--- src/rtl/row_compressor_stream.sv ---
// Streaming row compressor: accepts one row per handshake and emits its non-zero words, lowest index first.
// Optional ROW_COMPRESSOR_ZERO_BEAT_EN: an all-zero row emits a single zero beat instead of no beat.
module row_compressor_stream #(
    parameter int WORD_WIDTH   = 8,
    parameter int MAX_R_SIZE   = 4,
    parameter int R_DIST_WIDTH = 2,
    parameter int R_CNT_WIDTH  = 3
) (
    input  logic                             clk,
    input  logic                             reset,
    input  logic                             in_valid,
    output logic                             in_ready,
    input  logic [WORD_WIDTH*MAX_R_SIZE-1:0] data_in,
    output logic                             out_valid,
    input  logic                             out_ready,
    output logic [WORD_WIDTH-1:0]            data_out,
    output logic [R_DIST_WIDTH-1:0]          idx_out,
    output logic                             out_last,
    output logic [R_CNT_WIDTH-1:0]           nz_count,
    output logic                             row_empty
);

    typedef enum logic {IDLE, DRAIN} state_t;

    state_t                  state_reg;
    logic [WORD_WIDTH-1:0]   row_reg [MAX_R_SIZE];
    logic [WORD_WIDTH-1:0]   in_word [MAX_R_SIZE];
    logic [MAX_R_SIZE-1:0]   in_mask;
    logic [MAX_R_SIZE-1:0]   mask_reg;
    logic [MAX_R_SIZE-1:0]   mask_next;
    logic [R_CNT_WIDTH-1:0]  in_count;
    logic [R_CNT_WIDTH-1:0]  nz_count_reg;
    logic                    row_empty_reg;
    logic                    zero_beat_reg;
    logic [R_DIST_WIDTH-1:0] sel_idx;
    logic                    last_one;
    logic                    fire;
    logic                    accept;

    genvar gi;
    generate
        for (gi = 0; gi < MAX_R_SIZE; gi++) begin : g_unpack
            assign in_word[gi] = data_in[WORD_WIDTH*gi +: WORD_WIDTH];
            assign in_mask[gi] = |in_word[gi];
        end
    endgenerate

    always_comb begin
        in_count = '0;
        for (int i = 0; i < MAX_R_SIZE; i++) begin
            in_count = in_count + R_CNT_WIDTH'(in_mask[i]);
        end
    end

    // Priority detector: scanning downward leaves the lowest set bit selected.
    always_comb begin
        sel_idx = '0;
        for (int i = MAX_R_SIZE - 1; i >= 0; i--) begin
            if (mask_reg[i]) begin
                sel_idx = R_DIST_WIDTH'(i);
            end
        end
    end

    // Clearing the lowest set bit also tells us whether it was the only one left.
    assign mask_next = mask_reg & (mask_reg - MAX_R_SIZE'(1));
    assign last_one  = (mask_reg != '0) && (mask_next == '0);

    assign out_valid = (state_reg == DRAIN);
    assign out_last  = out_valid && (zero_beat_reg || last_one);
    assign data_out  = out_valid ? row_reg[sel_idx] : '0;
    assign idx_out   = out_valid ? sel_idx : '0;
    assign fire      = out_valid && out_ready;
    assign in_ready  = (state_reg == IDLE) || (fire && out_last);
    assign accept    = in_valid && in_ready;
    assign nz_count  = nz_count_reg;
    assign row_empty = row_empty_reg;

    always_ff @(posedge clk) begin
        if (reset) begin
            state_reg     <= IDLE;
            mask_reg      <= '0;
            nz_count_reg  <= '0;
            row_empty_reg <= 1'b0;
            zero_beat_reg <= 1'b0;
            for (int i = 0; i < MAX_R_SIZE; i++) begin
                row_reg[i] <= '0;
            end
        end else begin
            row_empty_reg <= 1'b0;
            if (accept) begin
                // Covers both IDLE accepts and the overlap with the last beat of the previous row.
                for (int i = 0; i < MAX_R_SIZE; i++) begin
                    row_reg[i] <= in_word[i];
                end
                mask_reg     <= in_mask;
                nz_count_reg <= in_count;
                if (in_mask != '0) begin
                    state_reg     <= DRAIN;
                    zero_beat_reg <= 1'b0;
                end else begin
                    row_empty_reg <= 1'b1;
`ifdef ROW_COMPRESSOR_ZERO_BEAT_EN
                    state_reg     <= DRAIN;
                    zero_beat_reg <= 1'b1;
`else
                    state_reg     <= IDLE;
                    zero_beat_reg <= 1'b0;
`endif
                end
            end else if (fire) begin
                mask_reg      <= mask_next;
                zero_beat_reg <= 1'b0;
                if (out_last) begin
                    state_reg <= IDLE;
                end
            end
        end
    end

endmodule
--- config.mk ---
export PLATFORM = ihp-sg13g2
export DESIGN_NAME = row_compressor_stream
export DESIGN_NICKNAME = d
export VERILOG_FILES = /design/src/rtl/row_compressor_stream.sv
export SDC_FILE = /design/constraint.sdc
export NUM_CORES = 1
export LEC_CHECK = 0
export BUFFER_PORTS_ARGS = -buffer_cell sg13g2_buf_4
export CAP_MARGIN = 20
export CORE_UTILIZATION = 45
export DETAILED_ROUTE_END_ITERATION = 6
export PLACE_DENSITY = 0.65
export REMOVE_ABC_BUFFERS = 1
export SYNTH_ARGS = -nofsm -noshare
export SYNTH_HDL_FRONTEND = slang
export SYNTH_SLANG_ARGS = --single-unit
--- constraint.sdc ---
create_clock -name clk -period 2.7 [get_ports clk]
set_clock_uncertainty 0.2 [all_clocks]
set_input_delay 0.54 -clock clk [delete_from_list [all_inputs] [get_ports clk]]
set_output_delay 0.54 -clock clk [all_outputs]
set_load 0.005 [all_outputs]
--- ihp-sg13g2_excerpts/config.mk ---
# From ihp-sg13g2/config.mk (excerpt)
# A value set with ?= is a default, which the design's own settings replace.
export DONT_USE_CELLS += \
sg13g2_lgcp_1 \
sg13g2_sighold \
sg13g2_slgcp_1 \
sg13g2_dfrbp_2
export CORE_MARGIN ?= 17.5
export PLACE_DENSITY ?= 0.65
export MIN_ROUTING_LAYER    ?= Metal2
export MAX_ROUTING_LAYER    ?= Metal5
--- ihp-sg13g2_excerpts/tech.lef ---
# From ihp-sg13g2/lef/sg13g2_tech.lef (excerpt)
LAYER Metal2
  TYPE ROUTING ;
  DIRECTION VERTICAL ;
  PITCH 0.48 ;
  WIDTH 0.20 ;
END Metal2
LAYER Metal3
  TYPE ROUTING ;
  DIRECTION HORIZONTAL ;
  PITCH 0.42 ;
  WIDTH 0.20 ;
END Metal3
LAYER Metal4
  TYPE ROUTING ;
  DIRECTION VERTICAL ;
  PITCH 0.48 ;
  WIDTH 0.20 ;
END Metal4
LAYER Metal5
  TYPE ROUTING ;
  DIRECTION HORIZONTAL ;
  PITCH 0.42 ;
  WIDTH 0.20 ;
END Metal5
# From ihp-sg13g2/lef/sg13g2_stdcell.lef (excerpt)
SITE CoreSite
  CLASS CORE ;
  SIZE 0.48 BY 3.78 ;
END CoreSite
--- ihp-sg13g2_excerpts/setRC.tcl ---
# From ihp-sg13g2/setRC.tcl (excerpt)
# Resistance in kohm and capacitance in pF, per um of wire. Final timing uses extracted values instead.
set_layer_rc -layer Metal2 -resistance 2.53519E-03 -capacitance 1.69121E-04
set_layer_rc -layer Metal3 -resistance 1.54329E-03 -capacitance 1.82832E-04
set_layer_rc -layer Metal4 -resistance 6.31424E-04 -capacitance 1.66454E-04
set_layer_rc -layer Metal5 -resistance 6.84051E-04 -capacitance 8.57431E-05
set_wire_rc -signal -resistance 2.07259E-03 -capacitance 1.73072E-04
set_wire_rc -clock -resistance 2.48603E-03 -capacitance 1.44812E-04
--- ihp-sg13g2_excerpts/cells.lib ---
/* Parts of the Liberty data used for synthesis and timing (excerpt, values as in the source). It
   holds, for a selection of cell families, the type with the most total area after synthesis (run
   1). It also covers part of the worst setup path after synthesis (run 1). Delay tables are given
   for some arcs of that path. Further tables are examples, with their first few index points only.
   Everything else is left out. */
/* ihp-sg13g2/lib/sg13g2_stdcell_typ_1p20V_25C.lib */
library (sg13g2_stdcell_typ_1p20V_25C) {
  delay_model : table_lookup;
  capacitive_load_unit (1,pf);
  leakage_power_unit : "1pW";
  time_unit : "1ns";
  voltage_unit : "1V";
  nom_temperature : 25;
  nom_voltage : 1.2;
  operating_conditions (sg13g2_stdcell_typ_1p20V_25C) {
    process : 1;
    temperature : 25;
    voltage : 1.2;
  }
  power_lut_template (POWER_7x7ds1) {
    variable_1 : input_transition_time;
    variable_2 : total_output_net_capacitance;
  }
  lu_table_template (TIMING_DELAY_7x7ds1) {
    variable_1 : input_net_transition;
    variable_2 : total_output_net_capacitance;
  }
  power_lut_template (passive_POWER_7x1ds1) {
    variable_1 : input_transition_time;
  }
  cell (sg13g2_a21oi_1) {
    area : 9.072;
    cell_leakage_power : 114.477;
    pin (Y) {
      direction : "output";
      function : "!((A1*A2)+B1)";
    }
    pin (A1) {
      direction : "input";
      capacitance : 0.00301392;
    }
    pin (A2) {
      direction : "input";
      capacitance : 0.00304949;
    }
    pin (B1) {
      direction : "input";
      capacitance : 0.00287829;
    }
  }
  cell (sg13g2_buf_2) {
    area : 9.072;
    pin (X) {
      direction : "output";
      function : "A";
      timing () {
        related_pin : "A";
        timing_sense : positive_unate;
        timing_type : combinational;
        cell_rise (TIMING_DELAY_7x7ds1) {
          index_1 ("0.0186, 0.0966, 0.174, 0.3294, 0.6408, 1.263, 2.5074");
          index_2 ("0.001, 0.0468, 0.078, 0.1296, 0.216, 0.36, 0.6");
          values ( \
            "0.0560683, 0.126202, 0.169967, 0.241918, 0.362315, 0.562233, 0.895548", \
            "0.0935084, 0.164723, 0.20844, 0.280341, 0.400506, 0.601202, 0.934418", \
            "0.117733, 0.190429, 0.234213, 0.306203, 0.42641, 0.626761, 0.960431", \
            "0.152792, 0.229717, 0.272788, 0.344359, 0.46425, 0.664215, 0.997503", \
            "0.200937, 0.287749, 0.330368, 0.401223, 0.520785, 0.719891, 1.05289", \
            "0.26609, 0.368462, 0.411913, 0.48229, 0.601108, 0.800279, 1.13212", \
            "0.354724, 0.48041, 0.528316, 0.600564, 0.719995, 0.917843, 1.24889" \
          );
        }
      }
    }
    pin (A) {
      direction : "input";
      capacitance : 0.00261926;
    }
  }
  cell (sg13g2_dfrbpq_1) {
    area : 48.9888;
    cell_leakage_power : 510.516;
    pin (Q) {
      direction : "output";
      function : "IQ";
      timing () {
        related_pin : "CLK";
        timing_sense : non_unate;
        timing_type : rising_edge;
        cell_rise (TIMING_DELAY_7x7ds1) {
          index_1 ("0.0186, 0.0966, 0.174, 0.3294, 0.6408, 1.263, 2.5074");
          index_2 ("0.001, 0.0234, 0.039, 0.0648, 0.108, 0.18, 0.3");
          values ( \
            "0.156312, 0.221556, 0.264872, 0.336742, 0.456284, 0.655461, 0.98727", \
            "0.193883, 0.259702, 0.303134, 0.374646, 0.494267, 0.693571, 1.02603", \
            "0.219552, 0.28525, 0.328671, 0.400172, 0.519756, 0.718981, 1.05283", \
            "0.258003, 0.323679, 0.367198, 0.438686, 0.558207, 0.75734, 1.0894", \
            "0.313349, 0.378983, 0.422406, 0.494019, 0.613563, 0.812697, 1.14462", \
            "0.389671, 0.455303, 0.498808, 0.570266, 0.689911, 0.889149, 1.22102", \
            "0.492522, 0.55849, 0.601935, 0.673454, 0.793027, 0.992345, 1.32417" \
          );
        }
      }
    }
    pin (CLK) {
      direction : "input";
      capacitance : 0.00276968;
      internal_power () {
        rise_power (passive_POWER_7x1ds1) {
          index_1 ("0.0186, 0.0966");
          values ( \
            "0.0110468, 0.0106605" \
          );
        }
      }
    }
    pin (D) {
      direction : "input";
      capacitance : 0.00141962;
    }
    pin (RESET_B) {
      direction : "input";
      capacitance : 0.00508666;
    }
    ff (IQ,IQN) {
      clear : "RESET_B'";
      clocked_on : "CLK";
      next_state : "D";
    }
  }
  cell (sg13g2_nand2_1) {
    area : 7.2576;
    cell_leakage_power : 81.2456;
    pin (Y) {
      direction : "output";
      function : "!(A*B)";
      internal_power () {
        related_pin : "B";
        rise_power (POWER_7x7ds1) {
          index_1 ("0.0186, 0.0966");
          index_2 ("0.001, 0.0234, 0.039");
          values ( \
            "0.00191815, 0.00206323, 0.00203896", \
            "0.00176814, 0.00192937, 0.00193448" \
          );
        }
      }
    }
    pin (A) {
      direction : "input";
      capacitance : 0.00288593;
    }
    pin (B) {
      direction : "input";
      capacitance : 0.00297812;
    }
  }
}
## Use of the excerpt's cells after synthesis (run 1)

Cells by type:

| library cell | count | area of all instances (um^2) |
|---|---|---|
| dfrbpq_1 | 41 | 2008.5 |
| nand2_1 | 68 | 493.5 |
| a21oi_1 | 37 | 335.7 |
| buf_2 | 2 | 18.1 |
| types not in the excerpt (24) | 90 | 1213.8 |
| all cells | 238 | 4069.7 |

## Slew, load and delay along the worst setup path after synthesis (run 1)

Ideal clock, no wire load.

- Kind: reg2out
- Launch clock arrival: 0.0000 ns

Arcs:

| library cell | timing arc | edges | slew at the input (ns) | output load (pF) | cell delay (ns) | arrival at the output (ns) |
|---|---|---|---|---|---|---|
| dfrbpq_1 | CLK to Q | rise to rise | 0.0000 | 0.0141 | 0.1855 | 0.1855 |
| nor2b_1 | B_N to Y | rise to rise | 0.0675 | 0.0091 | 0.1407 | 0.3262 |
| nor2_1 | B to Y | rise to fall | 0.0981 | 0.0028 | 0.0498 | 0.3760 |
| nor2_1 | B to Y | fall to rise | 0.0336 | 0.0027 | 0.0498 | 0.4258 |
| buf_2 | A to X | rise to rise | 0.0461 | 0.0812 | 0.1881 | 0.6139 |
| mux4_1 | S0 to X | rise to fall | 0.1737 | 0.0025 | 0.2649 | 0.8788 |
| and2_1 | B to X | fall to fall | 0.0387 | 0.0050 | 0.0809 | 0.9596 |

- Arrival: 0.9596 ns
- Required time: 1.9600 ns
- Path slack: 1.0004 ns

==> results of run 1 <==
kinds of logic after synthesis:
| logic type | Yosys count |
|---|---|
| and+or+nand+nor | 119 |
| AOI/OAI and AO/OA | 44 |
| DFF | 41 |
| buffers and inverters | 20 |
| muxes | 9 |
| xor gates and xnor gates | 4 |
| other | 1 |
metal layers:
layer | track usage, % | up-vias | part of all wire, %
Metal1 | - | 1033 | -
Metal2 | 16.85 | 837 | 53
Metal3 | 11.39 | 8 | 47
Metal4 | 0 | 0 | 0.22
Metal5 | 0 | - | 0
layout make-up:
cell class                      count  area (um2)  share of cell area (%)
Sequential cell                    41        2009                   38.76
Multi-Input combinational cell    176        1776                   34.28
Timing Repair Buffer               72       909.0                   17.54
Tie cell                           41       297.6                   5.742
Clock buffer                        9       130.6                   2.521
Clock inverter                      7       38.10                  0.7353
Inverter                            4       21.77                  0.4202
metrics by stage:
step                      std cells  util, %  area (um2)  hold WS, ps
after CTS                       350    60.41        5182        103.5
after global placement          334    58.44        5013        87.25
after detailed placement        334    58.44        5013        91.13
after floorplan                 262        -        4104        70.74
after global routing            350    60.41        5182        120.9
final                           350    60.41        5182        100.5
power breakdown:
group	switching, mW	internal, mW
clock	0.146	0.130
combinational	0.0832	0.0988
sequential	0.0161	0.865
layout by cell type, fill, tap and decap left out, drive strengths merged:
master  synthesis  layout
buf            16      81
nand2          69      69
dfrbpq         41      41
tiehi           1      41
a21oi          37      37
inv             4      11
and2           11      11
nor4            9       9
nand3           9       9
mux4            8       8
nor2            6       6
o21ai           5       5
nand3b          4       4
nor2b           3       3
nand4           3       3
xnor2           3       3
nand2b          3       3
xor2            1       1
a221oi          1       1
mux2            1       1
a22oi           1       1
nor3            1       1
or2             1       1
worst max-delay path, cell delays in order (launching register included):
cell,delay [ps]
dfrbpq_1,220
nor2b_1,160
nor2_1,50
nor2_1,290
buf_2,270
mux4_1,260
and2_1,80
buf_4,70
worst min path at each step:
stage | from | to | slack (ps) | cells after the start
after floorplan | row_reg[1][0] | row_reg[1][0] | 70 | 2
after global placement | row_reg[2][0] | row_reg[2][0] | 90 | 2
after detailed placement | row_reg[2][0] | row_reg[2][0] | 90 | 2
after CTS | row_reg[1][3] | row_reg[1][3] | 100 | 2
after global routing | row_reg[1][3] | row_reg[1][3] | 120 | 2
final | row_reg[1][3] | row_reg[1][3] | 100 | 2
==> results.txt, run 1 <==
Sequential area share after synthesis - 49.35%
I/O pins - 53
Syn avg cell area - 17.10 um2
R2r setup slk - 980 ps
Vias after detailed routing - 1,878
Die ar. - 16,930 um2
Fmax - 422.3 MHz
H-tree Lvls - 3
Yosys reg bits - 41
Worst setup SP type - register
Clock Latency Late Sink - 230 ps
Metal4 wire length - 18 um
Power per cell area - 258.4 nW/um2
Mux contribution to synthesized area - 7.936%
Largest family of logic cells by synthesized area - simple AND/OR/NAND/NOR gates
Area leader, netlist - dfrbpq_1
Core area - 8578 um2
Via density - 5.366
Final Wtd Congestion - 0.5015
Layout area overhead - 27.33%
Post-synth top area share - 49.35%
Largest net degree at the start of global routing - 9
Overall power - 1.339 mW
Initial Util - 47.44%
Gr ovfl total - 0
Most frequent cell after synthesis - nand2_1
CP Launch Point - mask_reg[3]
Final setup viols - 0
Chip Height - 130.1 um
Share of cells above drive strength 1 - 18.57%
Max reg flops - 32
Max-fanout violation count - 0
Synth Instances - 238
Synth Cell Area - 4070 um2
Rows - 24
Initial DRC Count - 112
Clk buf depth - 2
RSZ-0062 raised after global routing - false
Drt wl/cell - 23.03 um
Outcome - complete, no violations
Final HPWL DP - 6502 um
Fill count - 470
Ant diodes - 0
P_leak - 238.8 nW
Share of the clock period used by the worst path - 87.71%
Pre-CTS setup slack - 577.3 ps
Xor/xnor share of the synthesized area - 1.427%
Wl on Metal2 - 4269 um
Commonest cells post-synth - 68 x nand2_1, 41 x dfrbpq_1, 37 x a21oi_1, 11 x and2_1
CTS tree - built
HP Class - register to register
Syn. warnings - 1
Chip width - 130.1 um
Setup tns final - 0 ps
Max Slew Vio Count - 0
Metal3 wire len - 3774 um
First-pass GRT wire length - 12,910 um
Max cap viols - 0
Clock Tree Root - buf_4
Clk slew on worst S/H paths - 40 ps
WP data arrival - 1630 ps
Nets@finish - 381
Setup ws final - 331.9 ps
Fin. Hold Viols - 0
CTS Sinks - 41
R2R cell count - 8
Drt drc - 0
Vias in the first global route - 2,054
Post-synth top flop - dfrbpq_1
CP Class - register to output port
Compound-Gate Fraction of Synth Area - 9.986%
Reg2Reg Launch Point - mask_reg[1]
CTS resizes - 0
Initial antenna violation count - 0
Largest cells by area after synthesis - dfrbpq_1 49%, nand2_1 12%, a21oi_1 8.2%, mux4_1 7.5%, buf_8 3.5%
Pre-Repair DR Iteration Count - 4
Post-CTS setup buffers - 0
CP Max Fanout - 6
Total wire length - 8062 um
Synth unique cells - 28
Port-buffer cells - 52
RR Endpoint - row_reg[1][2]
Final ANT Viol Nets - 0
Total track usage - 6.895%
Critical Path RT - 1960 ps
Crit end category - output port
Worst-Margin Slew - 373.1 ps
Area share of and/or/nand/nor cells after synthesis - 24.30%
TAP cells - 0
# hold bufs at CTS - 0
CP Capture Point - data_out[3]
CTS Buf Count - 9
Worst vdd ir - 1.979 mV
Slew margin rel. - 85.12%
Post-route minimum period - 2368 ps
Note: power is estimated with default switching activity, not from simulation.
==> inputs of run 2 (changes only) <==
Settings changed: ABC_AREA set to 1, PLACE_DENSITY 0.65 to 0.64.
==> run 2 against run 1 <==
Clock-buffer cell count stayed put. Largest power group unchanged. Highest routed layer unchanged. Sequential share of layout area down 0.90 points. Synthesized area grew 1.2%. Cell area rose by 2.4%.
==> results.txt, run 2 <==
Pre-Repair DR Iteration Count - 4 (unchanged)
Die ar. - 17,070 um2 (+0.88%)
Power per cell area - 254.6 nW/um2 (-1.5%)
Synth Cell Area - 4119 um2 (+1.2%)
Total wire length - 7852 um (-2.6%)
I/O pins - 53 (unchanged)
Clock Latency Late Sink - 230 ps (about the same)
CTS Buf Count - 9 (unchanged)
Syn avg cell area - 13.87 um2 (-19%)
H-tree Lvls - 3 (unchanged)
Ant diodes - 0 (unchanged)
Area leader, netlist - dfrbpq_1
Metal3 wire len - 3786 um (+0.32%)
Post-CTS setup buffers - 0 (unchanged)
Sequential Area - 2009 um2 (unchanged)
WP data arrival - 1430 ps (-200 ps)
Clock Tree Root - buf_4
CTS resizes - 0 (unchanged)
RSZ-0062 raised after global routing - false
Vias in the first global route - 2,159 (+5.1%)
Buf/Inv on CP - 3 (+1)
CP Class - register to output port
Share of cells above drive strength 1 - 19.27% (+0.70 points)
Area of the multi-input gates - 1680 um2 (-5.4%)
Commonest cells post-synth - 56 x nand2_1, 52 x o21ai_1, 46 x inv_1, 41 x dfrbpq_1, 29 x a21oi_1
Final ANT Viol Nets - 0 (unchanged)
Post-synth top area share - 48.77% (-0.59 points)
Total track usage - 6.613% (-0.28 points)
First-pass GRT wire length - 12,640 um (-2.1%)
Share of the clock period used by the worst path - 80.29% (-7.4 points)
Chip Height - 130.7 um (+0.44%)
Slowest cell on the critical path - dfrbpq_1
Initial antenna violation count - 0 (unchanged)
Worst-path cell chain - inv_1 -> o21ai_1 -> nand2b_1 -> buf_1 -> a21oi_1 -> o21ai_1 -> a21oi_1 -> buf_4
Fin. Hold Viols - 0 (unchanged)
# hold bufs at CTS - 0 (unchanged)
Post-synth top flop - dfrbpq_1
Synth unique cells - 23 (-18%)
Final HPWL DP - 6617 um (+1.8%)
Metal4 wire length - 126 um (+600%)
Sequential area share after synthesis - 48.77% (-0.59 points)
Syn. warnings - 1 (unchanged)
Hold Crit Start - row_reg[1][5]
Fill count - 488 (+3.8%)
Commonest non-fill, non-tap cell in the layout - buf_4
TAP cells - 0 (unchanged)
Max Slew Vio Count - 0 (unchanged)
Yosys reg bits - 41 (unchanged)
Worst setup SP type - register
Setup tns final - 0 ps (unchanged)
CTS tree - built
Layout area overhead - 28.81%
Chip width - 130.7 um (+0.44%)
Post-route minimum period - 2168 ps (-200.4 ps)
Vias after detailed routing - 2,014 (+7.2%)
Reg2Reg Launch Point - mask_reg[0]
Placed cells - 394 (+18%)
Most frequent cell after synthesis - nand2_1
Cell family with the largest share of critical-path delay - buffers and inverters
Initial Util - 47.77% (+0.33 points)
Max cap viols - 0 (unchanged)
Clk buf depth - 2 (unchanged)
Nets@finish - 441 (+16%)
Largest net degree at the start of global routing - 9 (unchanged)
Initial DRC Count - 84 (-25%)
Gr ovfl total - 0 (unchanged)
Port-buffer cells - 52 (unchanged)
Crit end category - output port
Largest cells by area after synthesis - dfrbpq_1 49%, o21ai_1 11%, nand2_1 9.9%, a21oi_1 6.4%, inv_1 6.1%
Critical Path Max Stage Delay - 250 ps (-40 ps)
Top routing layer in use - Metal4
Worst vdd ir - 2.528 mV (+28%)
Worst-Margin Slew - 378.8 ps (+5.637 ps)
Via density - 4.912 (-8.5%)
Final Wtd Congestion - 0.4935 (-1.6%)
Drt drc - 0 (unchanged)
Commonest cells after routing, fill and taps aside - 61 x buf_4, 56 x nand2_1, 53 x inv_1
HP Class - register to register
CP Max Fanout - 8 (+2)
Clk slew on worst S/H paths - 50 ps (about the same)
Core area - 8622 um2 (+0.51%)
Slew margin rel. - 84.89% (-0.22 points)
Final setup viols - 0 (unchanged)
P_leak - 230.1 nW (-3.6%)
Drt wl/cell - 19.15 um (-17%)
CP Launch Point - mask_reg[3]
Max reg flops - 32 (unchanged)
Wl on Metal2 - 3939 um (-7.7%)
Synth Instances - 297 (+25%)
Max-fanout violation count - 0 (unchanged)
Outcome - complete, no violations
Critical Path RT - 1960 ps (about the same)
CTS Sinks - 41 (unchanged)
Rows - 24 (unchanged)
Final Non-Filler Cells - 410 (+17%)
Fmax - 461.3 MHz (+9.2%)
==> run 2: cell count changes after synthesis, sizes merged, moves of 4 or more <==
cell    previous run  this run
mux4               8         0
nor2               6        27
o21ai              5        52
a21oi             37        31
buf               16         9
and2              11         1
inv                4        49
nand3b             4         0
nor4               9         2
==> run 2: worst reg2reg max path, stage delays in order, from the launching register on <==
cell,delay (ps)
dfrbpq_1,210
nor2_2,100
nor2_1,60
a21oi_1,100
nand3_1,160
nand2_2,80
nand3_1,330
buf_1,220
buf_1,170
o21ai_1,130
==> run 2: path summary, 6_finish.rpt <==
kind / endpoint / slack [ps] / cells after the start
hold reg to reg: row_reg[1][5] / 100 / 2
setup reg to reg: row_reg[1][4] / 800 / 9
setup / recovery: data_out[2] / 530 / 8
hold / removal: row_reg[1][5] / 100 / 2
==> run 2: layer usage <==
metal,vias up,GRT usage [%]
Metal2,831,15.44
Metal1,1160,-
Metal5,-,0
Metal3,23,11.46
Metal4,0,0
==> run 2: cell type report <==
cell class | instances | share of cell area [%]
clock inverters | 7 | 0.7182
multi-input cells | 197 | 31.67
tie cells | 41 | 5.609
repair buffers | 66 | 16.14
flip-flops and latches | 41 | 37.86
clock buffers | 9 | 2.462
inverters | 49 | 5.540
==> run 2: kinds of logic after synthesis <==
group	count (synthesis)	synth area share [%]
other cells	1	0.1762
simple gates	113	21.98
flops	41	48.77
compound gates	84	18.81
buf+inv	58	10.26
==> run 2: power breakdown <==
part	switching, mW	internal (mW)
clock network	0.141	0.130
logic	0.109	0.0836
registers	0.0161	0.870
total	0.267	1.08
==> run 2: stage by stage <==
| stage | hold WS, ps | total power [mW] | setup WS, ps | area [um2] | utilization (%) |
|---|---|---|---|---|---|
| 2_1_floorplan | 69.57 | 0.9960 | 840.8 | 4280 | - |
| 3_3_place_gp | 83.70 | 1.088 | 715.0 | 5137 | 59.57 |
| 3_5_place_dp | 87.09 | 1.091 | 648.3 | 5137 | 59.57 |
| 4_1_cts | 99.91 | 1.360 | 524.1 | 5305 | 61.53 |
| 5_1_grt | 116.6 | 1.412 | 366.2 | 5305 | 61.53 |
| 6_report | 97.80 | 1.351 | 532.3 | 5305 | 61.53 |
==> inputs of run 3 (changes only) <==
Clock period 2.7 ns to 2.2 ns, I/O delays scaled along.
==> run 3 against run 2 <==
Clock power rose by 25%. Sequential power rose by 23%. Non-clock buffer count rose by 1. Via count rose by 2.4%. Largest cell class unchanged. Largest power group unchanged.
==> results.txt, run 3 (same netlist as run 2, synthesis figures left out) <==
TAP cells - 0 (unchanged)
Fmax - 483.4 MHz
Initial antenna violation count - 0 (unchanged)
WP data arrival - 1430 ps (about the same)
Share of the clock period used by the worst path - 94.03%
Initial Util - 47.77% (unchanged)
Worst-Margin Slew - 408.9 ps (+30.12 ps)
P_leak - 226.6 nW (-1.5%)
Drt wl/cell - 19.85 um (+3.6%)
Max cap viols - 0 (unchanged)
Clock Latency Late Sink - 230 ps (about the same)
Vias after detailed routing - 2,063 (+2.4%)
Initial DRC Count - 98 (+17%)
Post-route minimum period - 2069 ps
# hold bufs at CTS - 0 (unchanged)
Overall power - 1.664 mW (+23%)
R2R cell count - 9 (unchanged)
Rows - 24 (unchanged)
Layout area overhead - 28.99%
CTS Buf Count - 9 (unchanged)
First-pass GRT wire length - 13,100 um (+3.6%)
Share of cells above drive strength 1 - 19.22% (-0.047 points)
Post-CTS setup buffers - 0 (unchanged)
Crit end category - output port
Commonest cells after routing, fill and taps aside - 61 x buf_4, 56 x nand2_1, 53 x inv_1
Max Slew Vio Count - 0 (unchanged)
Clock Tree Root - buf_4
Vias in the first global route - 2,224 (+3.0%)
Clk buf depth - 2 (unchanged)
CTS Sinks - 41 (unchanged)
Clk slew on worst S/H paths - 50 ps (about the same)
Chip width - 130.7 um (unchanged)
Pre-Repair DR Iteration Count - 4 (unchanged)
Drt drc - 0 (unchanged)
Fin. Hold Viols - 0 (unchanged)
Power per cell area - 313.3 nW/um2 (+23%)
Slew margin rel. - 83.69% (-1.2 points)
Port-buffer cells - 52 (unchanged)
Largest net degree at the start of global routing - 9 (unchanged)
Final setup viols - 0 (unchanged)
Reg2Reg Launch Point - mask_reg[0]
I/O pins - 53 (unchanged)
Chip Height - 130.7 um (unchanged)
Total wire length - 8157 um (+3.9%)
Hold Crit Start - row_reg[3][4]
RSZ-0062 raised after global routing - false
Final HPWL DP - 6911 um (+4.4%)
Hold Crit Endpoint - row_reg[3][4]
Finished Core Util - 61.62% (+0.084 points)
Nets@finish - 442 (+0.23%)
Final ANT Viol Nets - 0 (unchanged)
R2r setup slk - 450 ps (-350 ps)
Die ar. - 17,070 um2 (unchanged)
Core area - 8622 um2 (unchanged)
Max-fanout violation count - 0 (unchanged)
HP Class - register to register
Gr ovfl total - 0 (unchanged)
H-tree Lvls - 3 (unchanged)
CTS resizes - 0 (unchanged)
Via density - 5.019 (+2.2%)
Max reg flops - 32 (unchanged)
Commonest non-fill, non-tap cell in the layout - buf_4
Ant diodes - 0 (unchanged)
Final Wtd Congestion - 0.4960 (+0.51%)
Setup tns final - 0 ps (unchanged)
Worst vdd ir - 3.929 mV (+55%)
Hold Path Stages - 2 (unchanged)
Critical Path RT - 1560 ps (-400 ps)
Worst setup SP type - register
CP Class - register to output port
RR Endpoint - row_reg[3][2]
Outcome - complete, no violations
Total track usage - 6.871% (+0.26 points)
CP Max Fanout - 8 (unchanged)
CTS tree - built
run 3: cell types whose count changed in the layout (fill, tap and decap cells not counted), sizes merged:
| cell | change |
|---|---|
| buf | +1 |
run 3: power breakdown:
part           internal (mW)  switching, mW
sequential              1.07         0.0195
clock                  0.160          0.179
combinational          0.103          0.135
total                   1.33          0.334
run 3: area by class of cell:
cell class                      instances  area, um2
Clock buffer                            9      130.6
Clock inverter                          7      38.10
Fill cell                             508       3309
Inverter                               49      293.9
Multi-Input combinational cell        197       1680
Sequential cell                        41       2009
Tie cell                               41      297.6
Timing Repair Buffer                   67      863.7
run 3: how the worst max path moves through the flow:
stage | slack (ps) | to | depth (start not counted) | from
2_1_floorplan | 440 | data_out[0] | 6 | mask_reg[3]
3_3_place_gp | 420 | data_out[4] | 8 | mask_reg[3]
3_5_place_dp | 410 | data_out[3] | 8 | mask_reg[3]
4_1_cts | 140 | data_out[4] | 8 | mask_reg[3]
5_1_grt | 20 | data_out[4] | 8 | mask_reg[3]
6_report | 130 | data_out[4] | 8 | mask_reg[3]
run 3: per-layer routing:
layer | global-route usage (%) | wire [um] | up-vias
Metal1 | - | - | 1154
Metal2 | 17.02 | 4293 | 879
Metal3 | 11.17 | 3728 | 30
Metal4 | 0 | 136 | 0
Metal5 | 0 | 0 | -
run 3: worst max-delay path, cell delays in order, from the launching register on:
cell and delay (ps):
dfrbpq_1 250, inv_1 70, o21ai_1 90, nand2b_1 180, buf_1 180, buf_1 150, o21ai_1 100, a21oi_1 90
buf_4 90
run 3: through the flow:
step / std cells / instance area (um2) / worst slack, ps / hold slack, ps
floorplan: 328 / 4280 / 440.8 / 69.57
global placement: 395 / 5144 / 415.9 / 80.44
detailed placement: 395 / 5144 / 405.4 / 82.36
CTS: 411 / 5313 / 141.9 / 96.47
global route: 411 / 5313 / 19.27 / 110.9
finish: 411 / 5313 / 131.3 / 95.54
